==> src/rtl/bus_trace_probe.sv <==
// rtl/bus_trace_probe.sv - bus pattern generator with trace FIFO and LED replay
module bus_trace_probe #(
    parameter int          DATA_WIDTH = 16,
    parameter int          DEPTH      = 16,
    parameter int          LED_WIDTH  = 5,
    parameter logic [15:0] SEED       = 16'h5500
) (
    input  logic                       one_shot_clock,
    input  logic                       reset,
    input  logic [DATA_WIDTH-1:0]      bus_in,
    input  logic                       drive_req,
    input  logic [1:0]                 mode,
    input  logic                       reload,
    input  logic                       capture_en,
    input  logic                       view_next,
    input  logic                       clear_ovf,
    output logic [DATA_WIDTH-1:0]      bus_out,
    output logic                       bus_oe,
    output logic [DATA_WIDTH-1:0]      view_data,
    output logic [LED_WIDTH-1:0]       leds,
    output logic [$clog2(DEPTH):0]     count,
    output logic                       full,
    output logic                       empty,
    output logic                       overflow
);

    localparam int AW = $clog2(DEPTH);
    localparam int CW = AW + 1;
    localparam logic [DATA_WIDTH-1:0] SEED_W = DATA_WIDTH'(SEED);

    logic [DATA_WIDTH-1:0] pattern_q, pattern_d;
    logic [AW-1:0]         wr_ptr_q, wr_ptr_d;
    logic [AW-1:0]         rd_ptr_q, rd_ptr_d;
    logic [CW-1:0]         count_q, count_d;
    logic [DATA_WIDTH-1:0] view_q, view_d;
    logic                  ovf_q, ovf_d;
    logic [DATA_WIDTH-1:0] mem [DEPTH];

    logic do_push, do_pop, drop;

    assign bus_out   = pattern_q;
    assign bus_oe    = drive_req;
    assign view_data = view_q;
    assign leds      = view_q[LED_WIDTH-1:0];
    assign count     = count_q;
    assign full      = (count_q == CW'(DEPTH));
    assign empty     = (count_q == '0);
    assign overflow  = ovf_q;

    // A pop while full frees the slot the coincident push lands in.
    assign do_pop  = view_next & ~empty;
    assign do_push = capture_en & (~full | do_pop);
    assign drop    = capture_en & full & ~view_next;

    always_comb begin
        pattern_d = pattern_q;
        if (reload) begin
            pattern_d = SEED_W;
        end else if (drive_req) begin
            case (mode)
                2'd0:    pattern_d = pattern_q + DATA_WIDTH'(1);
                2'd1:    pattern_d = pattern_q - DATA_WIDTH'(1);
                2'd2:    pattern_d = {pattern_q[DATA_WIDTH-2:0], pattern_q[DATA_WIDTH-1]};
                default: pattern_d = pattern_q;
            endcase
        end
    end

    always_comb begin
        wr_ptr_d = wr_ptr_q;
        rd_ptr_d = rd_ptr_q;
        count_d  = count_q;
        view_d   = view_q;
        ovf_d    = ovf_q;
        if (do_push) wr_ptr_d = wr_ptr_q + AW'(1);
        if (do_pop) begin
            rd_ptr_d = rd_ptr_q + AW'(1);
            view_d   = mem[rd_ptr_q];
        end
        if (do_push && !do_pop)      count_d = count_q + CW'(1);
        else if (do_pop && !do_push) count_d = count_q - CW'(1);
        if (clear_ovf) ovf_d = 1'b0;
        if (drop)      ovf_d = 1'b1;
    end

    always_ff @(posedge one_shot_clock) begin
        if (reset) begin
            pattern_q <= SEED_W;
            wr_ptr_q  <= '0;
            rd_ptr_q  <= '0;
            count_q   <= '0;
            view_q    <= '0;
            ovf_q     <= 1'b0;
        end else begin
            pattern_q <= pattern_d;
            wr_ptr_q  <= wr_ptr_d;
            rd_ptr_q  <= rd_ptr_d;
            count_q   <= count_d;
            view_q    <= view_d;
            ovf_q     <= ovf_d;
        end
    end

    always_ff @(posedge one_shot_clock) begin
        if (!reset && do_push) mem[wr_ptr_q] <= bus_in;
    end

endmodule

==> config.mk <==
export PLATFORM = ihp-sg13g2
export DESIGN_NAME = bus_trace_probe
export DESIGN_NICKNAME = d
export VERILOG_FILES = /design/src/rtl/bus_trace_probe.sv
export SDC_FILE = /design/constraint.sdc
export NUM_CORES = 1
export LEC_CHECK = 0
export ABC_AREA = 1
export BUFFER_PORTS_ARGS = -buffer_cell sg13g2_buf_2
export CAP_MARGIN = 20
export CORE_AREA = 30 30 273 276
export CTS_BUF_LIST = sg13g2_buf_4 sg13g2_buf_8
export DETAILED_ROUTE_END_ITERATION = 6
export DIE_AREA = 0 0 303 306
export PLACE_DENSITY = 0.7
export SYNTH_ARGS = -nofsm -noshare
export SYNTH_HDL_FRONTEND = slang
export SYNTH_SLANG_ARGS = --single-unit
==> constraint.sdc <==
create_clock -name one_shot_clock -period 2.1 [get_ports one_shot_clock]
set_input_delay 0.42 -clock one_shot_clock [delete_from_list [all_inputs] [get_ports one_shot_clock]]
set_output_delay 0.42 -clock one_shot_clock [all_outputs]
set_load 0.02 [all_outputs]
* Yosys cells after proc, flatten, opt, wreduce, memory -nomap -nowiden
Memory sizes are Yosys's and may differ from the RTL's. A register that Yosys moved wholly into a read port is not among the register bits.
Cells that the tools add are included.
** Word-level totals
- Flip-flop bits (word level) :: 30
- Latch bits :: 0
- Memory bits (writable) :: 256
- Bits in read-only memories :: 0
- Input port bits :: 25
- Output and inout port bits :: 46
- Word-level logic and storage cells :: 43
- Memories kept :: 1
** Cells by class
- Add/sub/neg operators :: 6
- Multiply operators :: 0
- Divide/modulo/power cells :: 0
- Order comparisons :: 0
- Equality and inequality tests :: 3
- Shift-type cells :: 0
- Multiplexer cells :: 7
- Bitwise logic cells :: 8
- Reduce and logical (&&, ||, !) cells :: 13
** Memories
- mem :: depth 16, width 16, rd ports 1, clocked after Yosys merged registers in 1, wr ports 1, RTL line 37 : logic [DATA_WIDTH-1:0] mem [DEPTH];
** Operators with widths (number)
- $pmux 16 s3 :: 1
- $add 16x1->16 const B :: 1
- $sub 16x1->16 const B :: 1
- $mux 5 :: 2
- $add 4x1->4 const B :: 2
- $add 5x1->5 const B :: 1
- $eq 5x5->1 const B :: 1
- $logic_not 5->1 :: 1
- $sub 5x1->5 const B :: 1
- $and 1x1->1 :: 4
- $mux 1 :: 4
- $reduce_bool 2->1 :: 2
- $logic_and 1x1->1 :: 3
- $logic_not 1->1 :: 3
- $not 1->1 :: 3
- $reduce_bool 3->1 :: 1
- $eq 2x1->1 const B :: 1
- $eq 2x2->1 const B :: 1
- $logic_not 2->1 :: 1
- $reduce_and 2->1 :: 1
- $reduce_or 2->1 :: 1
- $or 1x1->1 :: 1

* Depth between registers and ports, before layout
- Word-level depth :: 9
- Gate-level depth with buffers :: 21
- Mapped depth without buffers :: 21

* Worst setup path before layout
Ideal clock, no wire load.
- Path kind :: input to register
- From :: input port mode[1]
- To :: register pattern_q[14], in the netlist bus_out[14]
- Library setup time :: 0.122 ns
- Data arrival time :: 1.740 ns
- Data required time :: 1.978 ns
- Path slack :: 0.238 ns
- Stages :: 18
- Buffers on the path :: 0
- Cell sequence :: inv_4 -> nand2_2 -> xnor2_1 -> nand2_2 -> nand3_1 -> nand3_1 -> nand2_2 -> nand3_1 -> nand3_1 -> nand2_2 -> o21ai_1 -> nand2_1 -> o21ai_1 -> nand3b_1 -> nand3_1 -> nand2_1 -> o21ai_1 -> nand2_1
** On the way
- Word-level cells in the longest chain between the ends :: 3
- Elaborated cells on any way between the ends :: 6
- Classes of those cells :: 2 x eq/ne; 1 x mux; 3 x reduce/logical
** RTL lines
- start: declaration :: RTL line 12 : input logic [1:0] mode,
- $eq 2x2->1 (tied with other cells) :: RTL line 60 : case (mode)
- $reduce_bool 3->1 (no source line)
- $reduce_and 2->1 (no source line)
- end signal: assignment :: RTL line 95 : pattern_q <= pattern_d;
- end: declaration :: RTL line 31 : logic [DATA_WIDTH-1:0] pattern_q, pattern_d;
Several ways; a longest one is shown, not always the timed one.
A chain may end at the register's enable or synchronous reset.

* Worst setup path in the final report
- From :: register count_q[0], in the netlist count[0]
- To :: memory mem[8][9]
** On the way
- Word-level cells in the longest chain between the ends :: 8
- Elaborated cells on any way between the ends :: 10
- Classes of those cells :: 1 x eq/ne; 2 x mux; 5 x bitwise; 2 x reduce/logical
** RTL lines
- start: declaration :: RTL line 34 : logic [CW-1:0] count_q, count_d;
- start signal: assignment :: RTL line 98 : count_q <= count_d;
- $logic_not 5->1 :: RTL line 47 : assign empty = (count_q == '0);
- $not 1->1 :: RTL line 51 : assign do_pop = view_next & ~empty;
- $and 1x1->1 :: RTL line 51
- $or 1x1->1 (*) :: RTL line 52 : assign do_push = capture_en & (~full | do_pop);
- $and 1x1->1 (*) :: RTL line 52
- $logic_and 1x1->1 (*) :: RTL line 105 : if (!reset && do_push) mem[wr_ptr_q] <= bus_in;
- $mux 1 (*) :: RTL line 105
- $mux 1 (not written as such) (*) :: RTL line 105
- end: declaration :: RTL line 37
Every way passes the cells marked *; elsewhere a longest branch is shown, timed or not.

==> key figures <==
Clock network
  • Setup Buffers After CTS: 0
  • Htree depth: 3
  • CTS Sinks: 302
  • CTS tree: done
  • Clock latency on the worst-skew pair: 290 ps
  • Root buffer cell: buf_8
  • Total CTS buffers: 47
  • CTS hold repair buffers: 0
  • Post-cts resize count: 0
  • Clock slew at reported path FFs: 30 ps
  • CTS Buffer Depth: 3

Worst hold path
  • Hold depth: 2
  • Min-delay worst type: reg -> reg

Route
  • Vias per std cell: 5.81
  • Vias: 12700
  • Average wire per standard cell: 26.2 um
  • Final WL: 57.1 mm
  • Pre-Repair DR Iteration Count: 5
  • Initial DRC count: 706
  • DR DRC count: 0
  • Antenna Nets Post-Route: 0

Die
  • Die width: 303 um
  • # IOs: 71
  • Die Y-Extent: 306 um
  • Row count: 65
  • N_taps: 0
  • Core area: 59600 sq um
  • Die area: 92700 sq um
  • Initial Util: 44.2%

Power and ir drop
  • Leak: 1.91 uW
  • Pwr per Cell Area: 463 nW/um^2
  • Maximum VDD drop: 23.5 mV

Worst setup path
  • Critical Path AT: 2080 ps
  • Critical path class: reg -> reg
  • CP Cell Sequence: nor4_1 > inv_1 > nor3_1 > nor2b_1 > nand3_1 > nor2_1 > nand2_1 > buf_2 > o21ai_1
  • Crit-path max FO: 8
  • Max stage delay on crit path: 550 ps
  • Slowest stage cell, crit path: nand2_1
  • Crit start category: flip-flop
  • CP required: 2250 ps
  • Crit. End Element: flip-flop
  • Reg2Reg Depth: 9

Cells and area
  • Fraction of layout cells with a size suffix above 1: 7.16%
  • Synth-to-layout area growth: 17.7%
  • Cell area after layout: 31000 sq um
  • Nets: 2204
  • Final cell count without fillers: 2180
  • Number of inserted diodes: 0

Logic synthesis
  • Cells after Synth: 1674
  • #FFs+latches synth: 302
  • Synth warn: 1
  • Top post-synthesis cells by area: dfrbpq_1, o21ai_1, nand2_1
  • Synthesized area: 26300 sq um
  • Cell variety after synth: 27
  • Sequential fraction of the synthesis area: 56.2%
  • Avg Cell Area, Syn: 15.7 sq um
  • Top-area cell type share of the netlist area: 56.2%
  • Largest area contributor in the netlist: dfrbpq_1

Place
  • Port Buffers: 70
  • RD Place Congestion: 0.516
  • Post-Place Cells: 2130
  • Cell Area, Placed: 29800 sq um
  • DP Wirelength: 43.6 mm

Global routing
  • Global route overflow: 0
  • GR Util Metal4: 0.580%
  • Most Crowded Layer GR: Metal2
  • Metal2 Resource Use GR: 18.8%
  • Largest net degree at the start of global routing: 9
  • Initial antenna violation count: 0
  • Grt Metal3 use: 12.9%
  • Number of global-route vias before repair: 12700
  • Total GRT Usage: 7.91%
  • First-pass GRT wire length: 87.4 mm

Timing
  • Slew Limit Fails: 0
  • Final Hold Violating Endpoints: 0
  • Final Cycle Share: 91.6%
  • RSZ-0062 raised after global routing: no
  • Final setup violating endpoints: 0
  • Worst slew pin tran: 588 ps
  • Relative slew slack: 76.6%
  • Max-fanout violation count: 0
  • Setup Skew: 7.93 ps
  • Minimum clock period: 1920 ps
  • Fmax: 0.520 GHz

Run status
  • Status: finished, final reports clean

Job
  • Number of max-cap violations: 0
## state kept, by name, summed over array words and instances (netlist names)
name,flops
rd_ptr_q,4
bus_out,16
view_data,16
wr_ptr_q,4
overflow,1
count,5
mem,256
## final cells by class
class,count,area (sq um)
Inverter,68,379
Clock buffer,49,1160
Fill cell,3442,28600
Multi-Input combinational cell,1170,10200
Sequential cell,302,14800
Tie cell,302,2190
Timing Repair Buffer,288,2290
Clock inverter,1,7.26
## cells in the mapped netlist, drive strengths merged
library cell and instances:
nor2 56, xor2 5, nor3 4, a21o 1, nor2b 6, xnor2 18
o21ai 314, buf 133, a21oi 117, a221oi 16, nand2b 102, tiehi 1
and2 3, nand4 1, nand2 368, mux2 2, a22oi 15, dfrbpq 302
nor4 1, nand3 138, inv 68, nand3b 3
## per-stage QoR
stage	hold slack (ps)	total power [uW]	utilization (%)	setup WS (ps)	TNS (ps)
2_1_floorplan	266	10400	-	238	0
6_report	285	14300	52.0	176	0
5_1_grt	267	14900	52.0	38.2	0
4_1_cts	267	14300	52.0	227	0
3_5_place_dp	279	11200	50.0	-15.5	-15.5
3_3_place_gp	276	11100	50.0	23.3	0
## critical path: cells and delay by family, from the launching register on
family,cells,cell delay [ps]
flops,1,250
compound gates,1,110
buf+inv,2,320
simple gates,6,1100
## power by group
part,switching [uW],internal [uW]
logic,1440,801
clock network,1460,1720
registers,253,8650
total,3150,11200
## routing by layer
metal | wire (um) | up-vias
Metal4 | 2650 | 4
Metal5 | 48 | -
Metal1 | - | 6537
Metal2 | 28200 | 5808
Metal3 | 26200 | 319
## placed cells by master (no fill, tap or decap)
| cell type | synthesis | layout |
|---|---|---|
| nand2_1 | 361 | 361 |
| nand4_1 | 1 | 1 |
| nor4_1 | 1 | 1 |
| buf_2 | 0 | 89 |
| buf_4 | 2 | 5 |
| inv_4 | 1 | 1 |
| o21ai_1 | 314 | 314 |
| nand2b_1 | 102 | 102 |
| nor2_1 | 54 | 54 |
| nor2_2 | 2 | 2 |
| mux2_1 | 2 | 2 |
| a221oi_1 | 16 | 16 |
| nor3_1 | 4 | 4 |
| nand2_2 | 7 | 7 |
| inv_2 | 2 | 3 |
| inv_1 | 65 | 65 |
| a22oi_1 | 15 | 15 |
| dfrbpq_1 | 302 | 302 |
| xnor2_1 | 18 | 18 |
| buf_8 | 0 | 49 |
| a21o_1 | 1 | 1 |
| nor2b_1 | 6 | 6 |
| buf_1 | 131 | 194 |
| and2_1 | 3 | 3 |
| tiehi | 1 | 302 |
| a21oi_1 | 117 | 117 |
| xor2_1 | 5 | 5 |
| nand3b_1 | 3 | 3 |
| nand3_1 | 138 | 138 |
## worst paths after layout
check,startpoint,to,slack [ps]
setup reg to reg,count[0],mem[8][9],180
setup / recovery,count[0],mem[8][9],180
hold / removal,mem[12][1],mem[12][1],290
hold reg to reg,mem[12][1],mem[12][1],290
## cells by family (layout without fill, tap and decap cells)
group / after synthesis / after routing / synth area share, %
muxes: 2 / 2 / 0.138
DFF: 302 / 302 / 56.2
other: 1 / 302 / 0.0276
AOI/OAI and AO/OA: 463 / 463 / 16.4
buffers and inverters: 201 / 406 / 5.16
xor gates and xnor gates: 23 / 23 / 1.27
and+or+nand+nor: 682 / 682 / 20.8
No activity file was read; power rests on OpenSTA's default activity.
